==> src/rtl/transmission_estimator.sv <==
// Streaming transmission estimator: t = MAXV - ((omega*dark) >> FW), floored at t_min,
// with frame-boundary config shadowing and per-frame min/max/count statistics of t.
module transmission_estimator #(
    parameter int DW        = 8,
    parameter int FW        = 8,
    parameter int CW        = 22,
    parameter int OMEGA_DEF = 218,
    parameter int TMIN_DEF  = 26
) (
    input  logic          clk,
    input  logic          rst,
    input  logic          hsync,
    input  logic          vsync,
    input  logic          en,
    input  logic [DW-1:0] in_data,
    input  logic [FW:0]   cfg_omega,
    input  logic [DW-1:0] cfg_tmin,
    input  logic          cfg_bypass,
    output logic          o_hsync,
    output logic          o_vsync,
    output logic          o_en,
    output logic [DW-1:0] out_data,
    output logic [DW-1:0] stat_min,
    output logic [DW-1:0] stat_max,
    output logic [CW-1:0] stat_cnt,
    output logic          stat_valid
);

    localparam int            PW        = DW + FW + 1;
    localparam logic [DW-1:0] MAXV      = '1;
    localparam logic [FW:0]   OMEGA_ONE = {1'b1, {FW{1'b0}}};
    localparam logic [CW-1:0] CNT_MAX   = '1;

    function automatic logic [FW:0] clamp_omega(input logic [FW:0] w);
        return (w > OMEGA_ONE) ? OMEGA_ONE : w;
    endfunction

    function automatic logic [DW-1:0] floor_t(input logic [DW-1:0] t, input logic [DW-1:0] tmin);
        return (t < tmin) ? tmin : t;
    endfunction

    // Active (shadowed) configuration
    logic          vsync_d_q;
    logic [FW:0]   omega_act_q, omega_act_d;
    logic [DW-1:0] tmin_act_q, tmin_act_d;
    logic          bypass_act_q, bypass_act_d;

    // Stage 1
    logic [DW-1:0] data_p1_q, data_p1_d;
    logic [PW-1:0] prod_p1_q, prod_p1_d;
    logic [DW-1:0] tmin_p1_q, tmin_p1_d;
    logic          byp_p1_q, byp_p1_d;
    logic [2:0]    sb_p1_q, sb_p1_d;

    // Stage 2
    logic [DW-1:0] data_p2_q, data_p2_d;
    logic [DW-1:0] t_p2_q, t_p2_d;
    logic [DW-1:0] tmin_p2_q, tmin_p2_d;
    logic          byp_p2_q, byp_p2_d;
    logic [2:0]    sb_p2_q, sb_p2_d;

    // Stage 3 / outputs
    logic [DW-1:0] out_q, out_d;
    logic [2:0]    sb_p3_q, sb_p3_d;

    // Statistics
    logic          ovs_d_q;
    logic [DW-1:0] acc_min_q, acc_min_d;
    logic [DW-1:0] acc_max_q, acc_max_d;
    logic [CW-1:0] acc_cnt_q, acc_cnt_d;
    logic [DW-1:0] stat_min_q, stat_min_d;
    logic [DW-1:0] stat_max_q, stat_max_d;
    logic [CW-1:0] stat_cnt_q, stat_cnt_d;
    logic          stat_valid_q, stat_valid_d;

    logic vs_rise, ovs_rise;

    always_comb begin
        vs_rise  = vsync & ~vsync_d_q;
        ovs_rise = sb_p3_q[1] & ~ovs_d_q;

        // The pixel entering on the boundary cycle samples the pre-update config
        omega_act_d  = omega_act_q;
        tmin_act_d   = tmin_act_q;
        bypass_act_d = bypass_act_q;
        if (vs_rise) begin
            omega_act_d  = clamp_omega(cfg_omega);
            tmin_act_d   = cfg_tmin;
            bypass_act_d = cfg_bypass;
        end

        // S1: full-precision product and config snapshot
        data_p1_d = in_data;
        prod_p1_d = PW'(omega_act_q) * PW'(in_data);
        tmin_p1_d = tmin_act_q;
        byp_p1_d  = bypass_act_q;
        sb_p1_d   = {hsync, vsync, en};

        // S2: scale down and invert; clamp on omega keeps the shifted product within MAXV
        data_p2_d = data_p1_q;
        t_p2_d    = MAXV - DW'(prod_p1_q >> FW);
        tmin_p2_d = tmin_p1_q;
        byp_p2_d  = byp_p1_q;
        sb_p2_d   = sb_p1_q;

        // S3: floor or bypass
        out_d   = byp_p2_q ? data_p2_q : floor_t(t_p2_q, tmin_p2_q);
        sb_p3_d = sb_p2_q;

        stat_min_d   = stat_min_q;
        stat_max_d   = stat_max_q;
        stat_cnt_d   = stat_cnt_q;
        stat_valid_d = 1'b0;
        acc_min_d    = acc_min_q;
        acc_max_d    = acc_max_q;
        acc_cnt_d    = acc_cnt_q;
        if (ovs_rise) begin
            stat_min_d   = acc_min_q;
            stat_max_d   = acc_max_q;
            stat_cnt_d   = acc_cnt_q;
            stat_valid_d = 1'b1;
            if (sb_p3_q[0]) begin
                acc_min_d = out_q;
                acc_max_d = out_q;
                acc_cnt_d = CW'(1);
            end else begin
                acc_min_d = MAXV;
                acc_max_d = '0;
                acc_cnt_d = '0;
            end
        end else if (sb_p3_q[0]) begin
            if (out_q < acc_min_q) acc_min_d = out_q;
            if (out_q > acc_max_q) acc_max_d = out_q;
            if (acc_cnt_q != CNT_MAX) acc_cnt_d = acc_cnt_q + CW'(1);
        end
    end

    always_ff @(posedge clk) begin
        if (rst) begin
            vsync_d_q    <= 1'b0;
            omega_act_q  <= (FW+1)'(OMEGA_DEF);
            tmin_act_q   <= DW'(TMIN_DEF);
            bypass_act_q <= 1'b0;
            data_p1_q    <= '0;
            prod_p1_q    <= '0;
            tmin_p1_q    <= '0;
            byp_p1_q     <= 1'b0;
            sb_p1_q      <= '0;
            data_p2_q    <= '0;
            t_p2_q       <= '0;
            tmin_p2_q    <= '0;
            byp_p2_q     <= 1'b0;
            sb_p2_q      <= '0;
            out_q        <= '0;
            sb_p3_q      <= '0;
            ovs_d_q      <= 1'b0;
            acc_min_q    <= MAXV;
            acc_max_q    <= '0;
            acc_cnt_q    <= '0;
            stat_min_q   <= '0;
            stat_max_q   <= '0;
            stat_cnt_q   <= '0;
            stat_valid_q <= 1'b0;
        end else begin
            vsync_d_q    <= vsync;
            omega_act_q  <= omega_act_d;
            tmin_act_q   <= tmin_act_d;
            bypass_act_q <= bypass_act_d;
            data_p1_q    <= data_p1_d;
            prod_p1_q    <= prod_p1_d;
            tmin_p1_q    <= tmin_p1_d;
            byp_p1_q     <= byp_p1_d;
            sb_p1_q      <= sb_p1_d;
            data_p2_q    <= data_p2_d;
            t_p2_q       <= t_p2_d;
            tmin_p2_q    <= tmin_p2_d;
            byp_p2_q     <= byp_p2_d;
            sb_p2_q      <= sb_p2_d;
            out_q        <= out_d;
            sb_p3_q      <= sb_p3_d;
            ovs_d_q      <= sb_p3_q[1];
            acc_min_q    <= acc_min_d;
            acc_max_q    <= acc_max_d;
            acc_cnt_q    <= acc_cnt_d;
            stat_min_q   <= stat_min_d;
            stat_max_q   <= stat_max_d;
            stat_cnt_q   <= stat_cnt_d;
            stat_valid_q <= stat_valid_d;
        end
    end

    assign o_hsync    = sb_p3_q[2];
    assign o_vsync    = sb_p3_q[1];
    assign o_en       = sb_p3_q[0];
    assign out_data   = out_q;
    assign stat_min   = stat_min_q;
    assign stat_max   = stat_max_q;
    assign stat_cnt   = stat_cnt_q;
    assign stat_valid = stat_valid_q;

endmodule

==> config.mk <==
export PLATFORM = ihp-sg13g2
export DESIGN_NAME = transmission_estimator
export DESIGN_NICKNAME = d
export VERILOG_FILES = /design/src/rtl/transmission_estimator.sv
export SDC_FILE = /design/constraint.sdc
export NUM_CORES = 1
export LEC_CHECK = 0
export BUFFER_PORTS_ARGS = -buffer_cell sg13g2_buf_2
export CAP_MARGIN = 25
export CORE_ASPECT_RATIO = 1.25
export CORE_MARGIN = 20
export CORE_UTILIZATION = 40
export CTS_CLUSTER_DIAMETER = 120
export CTS_CLUSTER_SIZE = 8
export DETAILED_ROUTE_END_ITERATION = 8
export PLACE_DENSITY_LB_ADDON = 0.15
export SETUP_SLACK_MARGIN = 0.4
export SLEW_MARGIN = 10
export SYNTH_ARGS = -nofsm -noshare
export SYNTH_HDL_FRONTEND = slang
export SYNTH_SLANG_ARGS = --single-unit
==> constraint.sdc <==
create_clock -name clk -period 3.4 [get_ports clk]
set_input_delay 0 -clock clk [delete_from_list [all_inputs] [get_ports clk]]
set_output_delay 0 -clock clk [all_outputs]
set_load 0.02 [all_outputs]
==> ihp-sg13g2_excerpts/config.mk <==
# Some lines of ihp-sg13g2/config.mk
# A value set with ?= is a default, which the design's own settings replace.
export DONT_USE_CELLS += \
sg13g2_lgcp_1 \
sg13g2_sighold \
sg13g2_slgcp_1 \
sg13g2_dfrbp_2
export IO_PLACER_V ?= Metal2
export IO_PLACER_H ?= Metal3
export CORE_MARGIN ?= 17.5
export PLACE_DENSITY ?= 0.65
export MIN_ROUTING_LAYER    ?= Metal2
export MAX_ROUTING_LAYER    ?= Metal5
==> ihp-sg13g2_excerpts/tech.lef <==
# Some lines of ihp-sg13g2/lef/sg13g2_tech.lef
LAYER Metal1
  TYPE ROUTING ;
  DIRECTION HORIZONTAL ;
  PITCH 0.42 ;
  WIDTH 0.16 ;
END Metal1
LAYER Metal2
  TYPE ROUTING ;
  DIRECTION VERTICAL ;
  PITCH 0.48 ;
  WIDTH 0.20 ;
END Metal2
LAYER Metal3
  TYPE ROUTING ;
  DIRECTION HORIZONTAL ;
  PITCH 0.42 ;
  WIDTH 0.20 ;
END Metal3
LAYER Metal4
  TYPE ROUTING ;
  DIRECTION VERTICAL ;
  PITCH 0.48 ;
  WIDTH 0.20 ;
END Metal4
LAYER Metal5
  TYPE ROUTING ;
  DIRECTION HORIZONTAL ;
  PITCH 0.42 ;
  WIDTH 0.20 ;
END Metal5
# Some lines of ihp-sg13g2/lef/sg13g2_stdcell.lef
SITE CoreSite
  CLASS CORE ;
  SIZE 0.48 BY 3.78 ;
END CoreSite
==> ihp-sg13g2_excerpts/setRC.tcl <==
# Some lines of ihp-sg13g2/setRC.tcl
# Resistance in kohm and capacitance in pF, per um of wire. Final timing uses extracted values instead.
set_layer_rc -layer Metal2 -resistance 2.53519E-03 -capacitance 1.69121E-04
set_layer_rc -layer Metal3 -resistance 1.54329E-03 -capacitance 1.82832E-04
set_layer_rc -layer Metal4 -resistance 6.31424E-04 -capacitance 1.66454E-04
set_layer_rc -layer Metal5 -resistance 6.84051E-04 -capacitance 8.57431E-05
set_wire_rc -signal -resistance 2.07259E-03 -capacitance 1.73072E-04
set_wire_rc -clock -resistance 2.48603E-03 -capacitance 1.44812E-04
==> ihp-sg13g2_excerpts/cells.lib <==
/* Excerpt of the cell library that the flow read, with its values unchanged. Cells: for some kinds
   of gate, the type with the most instances after synthesis (run 1). Some cells of the worst setup
   path after synthesis (run 1) are included. Some of that path's arcs have their delay table, with
   only the index points near the path's slews and loads. Other cells, attributes and tables are
   omitted. */
/* ihp-sg13g2/lib/sg13g2_stdcell_typ_1p20V_25C.lib */
library (sg13g2_stdcell_typ_1p20V_25C) {
  delay_model : table_lookup;
  capacitive_load_unit (1,pf);
  leakage_power_unit : "1pW";
  time_unit : "1ns";
  voltage_unit : "1V";
  nom_temperature : 25;
  nom_voltage : 1.2;
  operating_conditions (sg13g2_stdcell_typ_1p20V_25C) {
    process : 1;
    temperature : 25;
    voltage : 1.2;
  }
  lu_table_template (TIMING_DELAY_7x7ds1) {
    variable_1 : input_net_transition;
    variable_2 : total_output_net_capacitance;
  }
  cell (sg13g2_and2_1) {
    area : 9.072;
    pin (X) {
      direction : "output";
      function : "(A*B)";
      max_capacitance : 0.3;
      timing () {
        related_pin : "B";
        timing_sense : positive_unate;
        timing_type : combinational;
        cell_fall (TIMING_DELAY_7x7ds1) {
          index_1 ("0.0186, 0.0966");
          index_2 ("0.001, 0.0234");
          values ( \
            "0.0614448, 0.117965", \
            "0.0973659, 0.155017" \
          );
        }
      }
    }
    pin (A) {
      direction : "input";
      capacitance : 0.00254256;
    }
    pin (B) {
      direction : "input";
      capacitance : 0.00253612;
    }
  }
  cell (sg13g2_buf_16) {
    area : 45.36;
    pin (X) {
      direction : "output";
      function : "A";
      max_capacitance : 4.8;
      timing () {
        related_pin : "A";
        timing_sense : positive_unate;
        timing_type : combinational;
        cell_rise (TIMING_DELAY_7x7ds1) {
          index_1 ("0.0186, 0.0966, 0.174");
          index_2 ("0.001, 0.3744, 0.624");
          values ( \
            "0.0559696, 0.129942, 0.174003", \
            "0.09361, 0.168776, 0.212744", \
            "0.118026, 0.195208, 0.238981" \
          );
        }
      }
    }
    pin (A) {
      direction : "input";
      capacitance : 0.0170499;
    }
  }
  cell (sg13g2_dfrbpq_1) {
    area : 48.9888;
    cell_leakage_power : 510.516;
    pin (Q) {
      direction : "output";
      function : "IQ";
      max_capacitance : 0.3;
    }
    pin (CLK) {
      direction : "input";
      capacitance : 0.00276968;
    }
    pin (D) {
      direction : "input";
      capacitance : 0.00141962;
    }
    pin (RESET_B) {
      direction : "input";
      capacitance : 0.00508666;
    }
    ff (IQ,IQN) {
      clear : "RESET_B'";
      clocked_on : "CLK";
      next_state : "D";
    }
  }
  cell (sg13g2_nand2_1) {
    area : 7.2576;
    cell_leakage_power : 81.2456;
    pin (Y) {
      direction : "output";
      function : "!(A*B)";
      max_capacitance : 0.3;
    }
    pin (A) {
      direction : "input";
      capacitance : 0.00288593;
    }
    pin (B) {
      direction : "input";
      capacitance : 0.00297812;
    }
  }
  cell (sg13g2_nor2_1) {
    area : 7.2576;
    cell_leakage_power : 82.9235;
    pin (Y) {
      direction : "output";
      function : "!(A+B)";
      max_capacitance : 0.3;
    }
    pin (A) {
      direction : "input";
      capacitance : 0.00304068;
    }
    pin (B) {
      direction : "input";
      capacitance : 0.00291906;
    }
  }
  cell (sg13g2_o21ai_1) {
    area : 9.072;
    pin (Y) {
      direction : "output";
      function : "!((A1+A2)*B1)";
      max_capacitance : 0.3;
      timing () {
        related_pin : "A1";
        timing_sense : negative_unate;
        timing_type : combinational;
        cell_rise (TIMING_DELAY_7x7ds1) {
          index_1 ("0.0186, 0.0966, 0.174");
          index_2 ("0.001, 0.0234");
          values ( \
            "0.0668415, 0.223627", \
            "0.0953483, 0.256032", \
            "0.113884, 0.283765" \
          );
        }
      }
    }
    pin (A1) {
      direction : "input";
      capacitance : 0.00337155;
    }
    pin (A2) {
      direction : "input";
      capacitance : 0.0033406;
    }
    pin (B1) {
      direction : "input";
      capacitance : 0.00320963;
    }
  }
  cell (sg13g2_xnor2_1) {
    area : 14.5152;
    cell_leakage_power : 194.767;
    pin (Y) {
      direction : "output";
      function : "!(A^B)";
      max_capacitance : 0.3;
      timing () {
        related_pin : "A";
        timing_sense : non_unate;
        timing_type : combinational;
        cell_fall (TIMING_DELAY_7x7ds1) {
          index_1 ("0.0966, 0.174, 0.3294");
          index_2 ("0.001, 0.0234");
          values ( \
            "0.0771565, 0.180533", \
            "0.0959418, 0.212407", \
            "0.121883, 0.265173" \
          );
        }
      }
    }
    pin (A) {
      direction : "input";
      capacitance : 0.00562179;
    }
    pin (B) {
      direction : "input";
      capacitance : 0.00508831;
    }
  }
}
---- Cells and area after synthesis (run 1), for the excerpt's cell types ----
cells by type
  cell type         count  area (µm²)
  dfrbpq_1          163    7985.2
  nand2_1           124    899.9
  nor2_1            95     689.5
  xnor2_1           80     1161.2
  o21ai_1           77     698.5
  and2_1            29     263.1
  buf_16            1      45.4
  other types (26)  501    4878.8
  all cells         1070   16621.6

---- Cell delays on the worst setup path before layout (run 1) ----
Ideal clock, no wire load.
start of the path
  path type ............................... register -> register
  clock arrival at the launching flip-flop .. 0.0000 ns
arc by arc
  cell type  arc       edges         input transition (ns)  fanout  load (pF)  arc delay (ns)  output arrival (ns)
  dfrbpq_1   CLK to Q  rise to rise  0.0000                 1       0.0173     0.1948          0.1948
  buf_16     A to X    rise to rise  0.0798                 9       0.0296     0.0913          0.2861
  nand2_2    A to Y    rise to fall  0.0242                 3       0.0098     0.0489          0.3350
  and2_1     B to X    fall to fall  0.0422                 1       0.0033     0.0781          0.4131
  o21ai_1    A1 to Y   fall to rise  0.0226                 3       0.0118     0.1436          0.5567
  xnor2_1    A to Y    rise to rise  0.1523                 3       0.0116     0.1629          0.7196
  xnor2_1    A to Y    rise to rise  0.1348                 1       0.0051     0.1271          0.8467
  xnor2_1    B to Y    rise to rise  0.0826                 5       0.0179     0.1754          1.0221
  xnor2_1    A to Y    rise to fall  0.1790                 6       0.0187     0.1895          1.2116
  o21ai_1    A2 to Y   fall to rise  0.1393                 1       0.0031     0.1157          1.3273
  nand4_1    C to Y    rise to fall  0.0860                 4       0.0149     0.2143          1.5416
  o21ai_1    A2 to Y   fall to rise  0.1998                 3       0.0092     0.1806          1.7222
  a221oi_1   B2 to Y   rise to fall  0.1493                 4       0.0149     0.1626          1.8848
  a221oi_1   B1 to Y   fall to rise  0.1372                 1       0.0035     0.1551          2.0399
  o21ai_1    A1 to Y   rise to fall  0.1161                 2       0.0085     0.1132          2.1532
  a221oi_1   B1 to Y   fall to rise  0.0778                 1       0.0052     0.1539          2.3071
  xor2_1     B to X    rise to rise  0.1354                 1       0.0058     0.1446          2.4516
  nor2_2     B to Y    rise to fall  0.0840                 1       0.0014     0.0364          2.4881
at the end point
  data arrival time ....................... 2.4881 ns
  required time ........................... 3.2767 ns
  path slack .............................. 0.7886 ns

==> impl_metrics.toml, run 1 <==
[run_status]
status = "finished with violations"
violations = "fanout limit"

[global_routing]
antenna_found_initial = 0
grt_start_max_net_pins = 17
grt_pass1_wl_um = 47270
first_global_vias = 7251
grt_overflow = 0
gr-usage-all-layers_pct = 6.716

[sta]
worst_pin_slew_ns = 0.4920
slew_viol_final = 0
hold_violations = 0
rsz0062_at_grt = "false"
finClkSkew_ns = 0.008158
clock.fmax_mhz = 361.6
setup_tns_ns = 0
min_period_ns = 2.766
post-route-period-util_pct = 81.35
drv_fanout = 1
max-slew-margin-rel_pct = 80.38
setup_viol = 0

[clock_network]
path_clk_slew_ns = 0.03
cts_tree = "done"
cts_htree_levels = 5
cts.sinks = 163
ctsRootBufferMaster = "buf_8"
clock_latency_ns = 0.37
cts_buffers = 49
clockBufferDepth = 3

[floorplanning]
dieHeight_um = 267.9
core_region_area_mm2 = 0.04057
nWellTaps = 0
pin_count = 81
dieArea_mm2 = 0.05957
placementRows = 59
start_util_pct = 40.97
fp.dieW_um = 222.3

[setup_path]
cpPeakStageDelay_ns = 0.21
r2r_start = "omega_act_q[3]$_SDFFE_PP1P_"
critical_path_class = "reg -> reg"
rr_worst_depth = 19
crit_slowest_cell = "dfrbpq_2"
crit_path_cell_trace = "buf_2, nand2_2, and2_1, o21ai_1, xnor2_1, xnor2_1, xnor2_1, xnor2_1, o21ai_1, nand4_1, buf_2, o21ai_1, a221oi_1, buf_2, a221oi_1, o21ai_1, a221oi_1, xor2_1, nor2_2"
crit_path_end_kind = "flop"
cp_top_family = "compound AO/OA/AOI/OAI gates"
required_ns = 3.64
arrival_ns = 3.01
critPathMaxFanout = 6
worst-path-buf-inv = 3
startpoint_type = "flop"
worstSetupStartpoint = "omega_act_q[3]$_SDFFE_PP1P_"
r2r_end = "prod_p1_q[14]$_SDFF_PP0_"
reg2reg_slack_ns = 0.63

[placement]
io_buffers = 80
dpl-instance-area_mm2 = 0.01839
dp_hpwl_um = 22950
gp_congestion = 0.4892
dp.cells = 1307

[min_path]
whs_path_depth = 3
holdPathEnd = "data_p1_q[0]$_SDFF_PP0_"
min-delay-path-class = "in -> reg"
min_from = "in_data[0]"

[yosys]
syn_area_mm2 = 0.01662
ys_ff_latch = 163
synth.yosys.seq_area_share_pct = 48.04
ys_warn_count = 1
synth_cells = 1070
synth_area_per_cell_um2 = 15.54
ys_types = 33
synth_top_flop_cell = "dfrbpq_1"

[drt]
viasPerCell = 5.280
drt_iter0_drc = 348
drt_wl_total_um = 30160
wl_per_cell_um = 21.36
ant_nets = 0
dr.pass1.iters = 5
drc = 0
num_vias = 7455

[run]
drv_cap = 0

[cells_and_area]
post-route-util_pct = 50.74
drive_gt1_share_pct = 10.55
layout.nets = 1442
area_growth_syn_to_layout_pct = 23.85
fin_cells = 1412
diodes = 0
stdcell_area_mm2 = 0.02059

[pwr]
ir_worst_vdd_v = 0.003038
p_per_area_mw_per_mm2 = 282.9
power_leakage_nw = 1349
power.total_mw = 5.824
-- cell usage in the layout (no fill, tap or decap), drive strengths merged, types with 44 or more instances in the layout --
cell    netlist  final
a21oi        44     44
a22oi        51     51
buf          66    218
dfrbpq      163    163
inv          71     74
nand2       128    128
nor2         96     96
nor2b        81     81
o21ai        77     77
tiehi         1    163
xnor2        80     80
-- report_power, final --
group          total [mW]  switching, mW  internal [mW]
clock network        2.04          0.639           1.40
logic                1.02          0.563          0.455
registers            2.77         0.0459           2.72
total                5.82           1.25           4.58
-- sequential cells by signal, indices dropped and copies added (netlist names), 8 cells and up --
register	count
omega_act_q	9
acc_min_q	8
t_p2_q	8
tmin_act_q	8
prod_p1_q	8
out_data	8
stat_min	8
acc_cnt_q	22
data_p2_q	8
stat_max	8
acc_max_q	8
tmin_p2_q	8
stat_cnt	22
tmin_p1_q	8
data_p1_q	8
-- layer usage --
layer   routed length, µm  up-vias  track usage (%)
Metal3              10970      117            9.094
Metal4                651        0                0
Metal2              18540     3170            18.70
Metal1                  -     4168                -
Metal5                  0        -                0
-- metrics by stage --
stage / worst slack (ns) / hold WS [ns]
after floorplan: 0.7886 / 0.09013
after global placement: 0.4629 / 0.1425
after detailed placement: 0.3330 / 0.1503
after CTS: 0.4828 / 0.001758
after global routing: 0.3522 / 0.01539
final: 0.6342 / 0.005966
-- worst register-to-register path: cells and delay by family (launching register included) --
kind	cells	stage delay, ns
DFF	1	0.21
buffers and inverters	3	0.33
xor gates and xnor gates	5	0.85
and+or+nand+nor	4	0.36
AOI/OAI and AO/OA	7	0.89
-- cells in the mapped netlist, types with 2 or more instances --
library cell | n | area (µm²)
dfrbpq_1 | 163 | 7985
nand2_1 | 124 | 899.9
nor2_1 | 95 | 689.5
nor2b_1 | 81 | 734.8
xnor2_1 | 80 | 1161
o21ai_1 | 77 | 698.5
inv_1 | 71 | 386.5
buf_1 | 53 | 384.7
a22oi_1 | 51 | 553.3
a21oi_1 | 44 | 399.2
xor2_1 | 36 | 522.5
and2_1 | 29 | 263.1
or2_1 | 21 | 190.5
nand2b_1 | 19 | 172.4
nand3_1 | 19 | 172.4
nor3_1 | 19 | 172.4
mux2_1 | 17 | 308.4
a221oi_1 | 15 | 217.7
nand3b_1 | 10 | 127.0
nand4_1 | 10 | 108.9
a21o_1 | 7 | 88.91
buf_2 | 6 | 54.43
buf_4 | 5 | 72.58
nand2_2 | 4 | 43.55
nor4_1 | 3 | 32.66
or3_1 | 3 | 38.10
or4_1 | 2 | 29.03
-- timing repair --
action | in CTS | in global routing
resized for setup | 0 | 16
setup endpoints to repair | 2 | 4
setup buffers | 5 | 23
pin swaps | 3 | 21
endpoints found under the hold margin | 32 | 0
hold buffers | 25 | 0
-- layout make-up --
class / instances / area (µm²)
Clock buffer: 49 / 1504
Clock inverter: 3 / 16.33
Fill cell: 2410 / 19980
Inverter: 71 / 386.5
Multi-Input combinational cell: 769 / 7679
Sequential cell: 163 / 7991
Tie cell: 163 / 1183
Timing Repair Buffer: 194 / 1829
-- cell families (layout without fill, tap and decap cells) --
group,count (synthesis),count (layout),synth area share [%]
mux,17,17,1.856
compound gates,194,194,11.78
buf+inv,137,317,5.818
simple gates,442,442,22.33
xor+xnor,116,116,10.13
flops,163,163,48.04
other cells,1,163,0.04366
-- worst max path at each step --
stage	to	slack [ns]	cells after the start
floorplan	prod_p1_q[14]$_SDFF_PP0_	0.79	17
global placement	prod_p1_q[14]$_SDFF_PP0_	0.46	17
detailed placement	prod_p1_q[14]$_SDFF_PP0_	0.33	17
CTS	prod_p1_q[14]$_SDFF_PP0_	0.48	19
global route	prod_p1_q[15]$_SDFF_PP0_	0.35	19
finish	prod_p1_q[14]$_SDFF_PP0_	0.63	19
Power figures use the tool's default switching activity.
==> run 2: changes to the inputs <==
clock period = 2.5 ns   (was 3.4 ns; I/O delays follow)
==> impl_metrics.toml, run 2 (synthesis results as in run 1) <==
[run_status]
status = "finished with violations"
violations = "fanout limit, setup timing"

[drt]
drc = 0
drt_iter0_drc = 299
dr.pass1.iters = 4
wl_per_cell_um = 19.75
routed-wl-metal3_um = 10980
metal2_length_um = 18570
wl_metal4_um = 638
drt_wl_total_um = 30190
num_vias = 7812
viasPerCell = 5.109
top_layer_used = "Metal4"
ant_nets = 0

[sta]
rsz0062_at_grt = "true"
worst_slack_ns = -0.1150
finClkSkew_ns = 0.02019
slew_viol_final = 0
post-route-period-util_pct = 104.6
hold_violations = 0
hold_slack_ns = 0.03801
worst_pin_slew_ns = 0.3800
drv_fanout = 1
min_period_ns = 2.615
max-slew-margin-rel_pct = 84.84
setup_viol = 3
clock.fmax_mhz = 382.4

[setup_path]
critPathMaxFanout = 7
crit_slowest_cell = "dfrbpq_2"
r2r_end = "prod_p1_q[14]$_SDFF_PP0_"
cpPeakStageDelay_ns = 0.23
cp_top_family = "XOR/XNOR gates"
rr_worst_depth = 20
reg2reg_slack_ns = -0.11
required_ns = 2.74
arrival_ns = 2.85
crit_top_cell = "xnor2_1"
critical_path_class = "reg -> reg"
worst-path-buf-inv = 4
startpoint_type = "flop"
crit_path_end_kind = "flop"
crit_path_cell_trace = "nand2_2, xnor2_1, xnor2_1, or2_1, xnor2_1, xnor2_1, xnor2_1, buf_2, buf_1, o21ai_1, nand4_1, buf_2, o21ai_1, a221oi_1, buf_2, a221oi_1, o21ai_1, a221oi_1, xor2_1, nor2_2"
r2r_start = "omega_act_q[3]$_SDFFE_PP1P_"

[min_path]
holdPathEnd = "data_p1_q[4]$_SDFF_PP0_"
min-delay-path-class = "in -> reg"
min_from = "in_data[4]"
whs_path_depth = 3

[clock_network]
cts.sinks = 163
cts_tree = "done"
clockBufferDepth = 3
cts_buffers = 49
ctsRootBufferMaster = "buf_8"
cts_htree_levels = 5
path_clk_slew_ns = 0.03
clock_latency_ns = 0.37

[cells_and_area]
final_common_cell = "buf_1"
drive_gt1_share_pct = 11.58
nFillCells = 2364
post-route-util_pct = 53.06
diodes = 0
final_cell_mix = "183 x buf_1, 163 x tiehi, 157 x dfrbpq_1"
layout.nets = 1558
area_growth_syn_to_layout_pct = 29.49

[floorplanning]
fp.dieW_um = 222.3
dieHeight_um = 267.9
nWellTaps = 0
core_region_area_mm2 = 0.04057
start_util_pct = 40.97
dieArea_mm2 = 0.05957
placementRows = 59
pin_count = 81

[global_routing]
gr-usage-all-layers_pct = 6.863
antenna_found_initial = 0
first_global_vias = 7723
grt_start_max_net_pins = 17
grt_pass1_wl_um = 48780
grt_overflow = 0

[placement]
dp_hpwl_um = 23280
gp_congestion = 0.4802
post-place-ws_ns = -0.1839
io_buffers = 80

[pwr]
p_per_area_mw_per_mm2 = 377.9
power_leakage_nw = 1299
ir_worst_vdd_v = 0.02169
power.total_mw = 8.134

[run]
drv_cap = 0
==> run 2: cell count changes in the layout (fill, tap and decap cells not counted), moves of 4 or more <==
cell     change
a21oi_2      +5
nand2_1      -4
nand2_2      +4
buf_2       +14
a21oi_1      -5
buf_1      +102
==> run 2: timing repair <==
action                                  in CTS  in global routing
setup buffers                               32                  3
resized for setup                           24                  4
hold endpoints to repair                    37                  0
endpoints found under the setup margin       7                 15
hold buffers                                26                  0
pin swaps                                   14                  4
==> run 2: power breakdown <==
| part | switching (mW) | internal, mW |
|---|---|---|
| combinational | 0.828 | 0.768 |
| clock | 0.864 | 1.90 |
| sequential | 0.0639 | 3.71 |
| total | 1.76 | 6.38 |
==> run 2: area by class of cell <==
cell class	instances	area, µm²	area share [%]
Sequential cell	163	7996	37.15
Clock buffer	50	1511	7.021
Tie cell	163	1183	5.496
Clock inverter	3	16.33	0.07586
Timing Repair Buffer	310	2705	12.57
Multi-Input combinational cell	769	7728	35.90
Inverter	71	386.5	1.795
==> run 2: routing by layer <==
layer	up-vias	track usage, %
Metal5	-	0
Metal4	0	0.02898
Metal3	94	9.088
Metal2	3326	19.34
Metal1	4392	-
==> run 2: per-stage QoR <==
stage                      TNS, ns  area, µm²  std cells
after floorplan           -0.06359      17800       1232
after global placement     -0.1371      19190       1415
after detailed placement   -0.4049      19190       1415
after CTS                 -0.02168      21480       1526
after global routing        -1.251      21530       1529
final                      -0.2652      21530       1529
==> run 2: worst max-delay path by stage <==
stage / startpoint / depth (start not counted) / slack, ns / endpoint
final: omega_act_q[3]$_SDFFE_PP1P_ / 20 / -0.11 / prod_p1_q[14]$_SDFF_PP0_
after global routing: omega_act_q[4]$_SDFFE_PP1P_ / 19 / -0.32 / prod_p1_q[14]$_SDFF_PP0_
after CTS: omega_act_q[3]$_SDFFE_PP1P_ / 20 / -0.02 / prod_p1_q[14]$_SDFF_PP0_
after detailed placement: omega_act_q[2]$_SDFFE_PP0P_ / 20 / -0.18 / prod_p1_q[14]$_SDFF_PP0_
after global placement: omega_act_q[2]$_SDFFE_PP0P_ / 20 / -0.08 / prod_p1_q[14]$_SDFF_PP0_
after floorplan: omega_act_q[4]$_SDFFE_PP1P_ / 17 / -0.04 / prod_p1_q[14]$_SDFF_PP0_
==> run 2: worst register-to-register path, delay by kind of cell (launching register included) <==
family          cells  stage delay [ns]
compound gates      6             0.71
xor+xnor            6             0.78
buf+inv             4             0.42
simple gates        4             0.36
flops               1             0.23
==> run 3: changes to the inputs <==
ABC_AREA = 1   (was default)
==> impl_metrics.toml, run 3 <==
[clock_network]
clockBufferDepth = 3
cts.sinks = 163
cts_tree = "done"
cts_htree_levels = 5
ctsRootBufferMaster = "buf_8"
cts_buffers = 49
clock_latency_ns = 0.38
path_clk_slew_ns = 0.03

[run_status]
violations = "fanout limit"
status = "finished with violations"

[sta]
max-slew-margin-rel_pct = 87.00
clock.fmax_mhz = 404.6
finClkSkew_ns = 0.01535
min_period_ns = 2.472
hold_violations = 0
rsz0062_at_grt = "true"
drv_fanout = 1
post-route-period-util_pct = 98.87
slew_viol_final = 0
worst_slack_ns = 0.02819
setup_viol = 0
hold_slack_ns = 0.1714
worst_pin_slew_ns = 0.3260
setup_tns_ns = 0

[cells_and_area]
stdcell_area_mm2 = 0.02156
area_growth_syn_to_layout_pct = 32.47
nFillCells = 2282
final_cell_mix = "176 x nand2_1, 163 x tiehi, 154 x dfrbpq_1"
drive_gt1_share_pct = 18.41
diodes = 0
final_common_cell = "nand2_1"
layout.nets = 1593

[drt]
wl_metal4_um = 847
num_vias = 7915
wl_per_cell_um = 19.17
dr.pass1.iters = 4
drt_iter0_drc = 336
ant_nets = 0
routed-wl-metal3_um = 11170
drt_wl_total_um = 29980
viasPerCell = 5.061
metal2_length_um = 17960
drc = 0

[pwr]
p_per_area_mw_per_mm2 = 370.6
power_leakage_nw = 1237
power.total_mw = 7.989
ir_worst_vdd_v = 0.004207

[yosys]
synthMuxAreaShare_pct = 0
ys_ff_latch = 163
synth.yosys.seq_area_share_pct = 49.07
synth_area_per_cell_um2 = 14.53
ys_types = 31
synth-simple-area-share_pct = 24.41
synth_comb_area_leader = "simple AND/OR/NAND/NOR gates"
synth_top_flop_cell = "dfrbpq_1"
synth_cells = 1120
syn_area_mm2 = 0.01627
synth.top_cell.area_share_pct = 49.07
ys_warn_count = 1
yosysTopAreaCell = "dfrbpq_1"
synthTopCellsByArea = "dfrbpq_1 49%, nand2_1 8.8%, o21ai_1 5.9%"
synth_common_cells = "197 x nand2_1, 163 x dfrbpq_1, 144 x inv_1, 105 x o21ai_1, 100 x nor2_1"
synth.most_common_cell = "nand2_1"
synth-compound-area-share_pct = 12.00
synth_xor_area_share_pct = 6.512

[setup_path]
arrival_ns = 2.72
critical_path_class = "reg -> reg"
startpoint_type = "flop"
crit_path_end_kind = "flop"
required_ns = 2.75
reg2reg_slack_ns = 0.03
critPathMaxFanout = 6

[placement]
dp_hpwl_um = 21780
post-place-ws_ns = 0.001090
dpl-instance-area_mm2 = 0.01811
gp_congestion = 0.4978
io_buffers = 80

[floorplanning]
placementRows = 58
fp.dieW_um = 220.4
nWellTaps = 0
dieHeight_um = 265.5
start_util_pct = 41.24
dieArea_mm2 = 0.05852
core_region_area_mm2 = 0.03946
pin_count = 81

[run]
drv_cap = 0

[global_routing]
antenna_found_initial = 0
grt_start_max_net_pins = 17
grt_overflow = 0
gr-usage-all-layers_pct = 6.783
grt_pass1_wl_um = 47170
first_global_vias = 7699

[min_path]
min-delay-path-class = "in -> reg"
run 3: final timing paths:
check,from,end,depth (start not counted)
setup / recovery,omega_act_q[2]$_SDFFE_PP0P_,prod_p1_q[10]$_SDFF_PP0_,22
hold reg to reg,prod_p1_q[14]$_SDFF_PP0_,t_p2_q[6]$_SDFF_PP0_,1
setup reg to reg,omega_act_q[2]$_SDFFE_PP0P_,prod_p1_q[10]$_SDFF_PP0_,22
hold / removal,en,sb_p1_q[0]$_SDFF_PP0_,3
run 3: timing repair:
item,CTS,global route
endpoints found under the setup margin,21,28
hold endpoints to repair,31,0
pin swaps,29,40
hold buffers,38,0
resized for setup,47,78
setup buffers,71,27
run 3: cells by family after synthesis:
family          count (synthesis)
other cells                     1
xor+xnor                       73
buf+inv                       190
flops                         163
compound gates                206
simple gates                  487
run 3: stage by stage:
step,utilization [%],cells
detailed placement,45.88,1375
floorplan,-,1282
CTS,53.16,1537
global placement,45.88,1375
global route,54.63,1564
finish,54.63,1564
run 3: per-layer routing:
| metal | GRT usage (%) | vias to the layer above | share of wire [%] |
|---|---|---|---|
| Metal3 | 9.303 | 150 | 37 |
| Metal2 | 18.84 | 3324 | 60 |
| Metal1 | - | 4441 | - |
| Metal4 | 0.1141 | 0 | 2.8 |
| Metal5 | 0 | - | 0 |
run 3: critical path, stage by stage (launching register included):
cell and delay [ns]:
dfrbpq_2 0.23, nand2_2 0.06, xnor2_1 0.11, xnor2_1 0.14, xor2_1 0.22, buf_1 0.13, a21oi_2 0.07, xnor2_1 0.12
xor2_1 0.16, xnor2_1 0.12, xnor2_1 0.13, xor2_1 0.16, nand2_2 0.07, nand2_2 0.05, nand2_2 0.06, buf_1 0.08
buf_1 0.07, buf_1 0.07, buf_1 0.06, buf_1 0.07, buf_1 0.06, buf_1 0.06, nor2b_1 0.07
run 3: cell type report:
| cell class | count | area (µm²) | area share [%] |
|---|---|---|---|
| timing repair buffer | 274 | 2651 | 12.30 |
| clock buffer | 50 | 1511 | 7.011 |
| tie | 163 | 1183 | 5.488 |
| inverter | 145 | 831.0 | 3.855 |
| clock inverter | 3 | 16.33 | 0.07575 |
| sequential | 163 | 8002 | 37.12 |
| multi-input combinational | 766 | 7363 | 34.16 |
run 3: power breakdown:
group	internal (mW)	switching, mW
Clock	1.90	0.847
Sequential	3.74	0.0687
Combinational	0.652	0.776
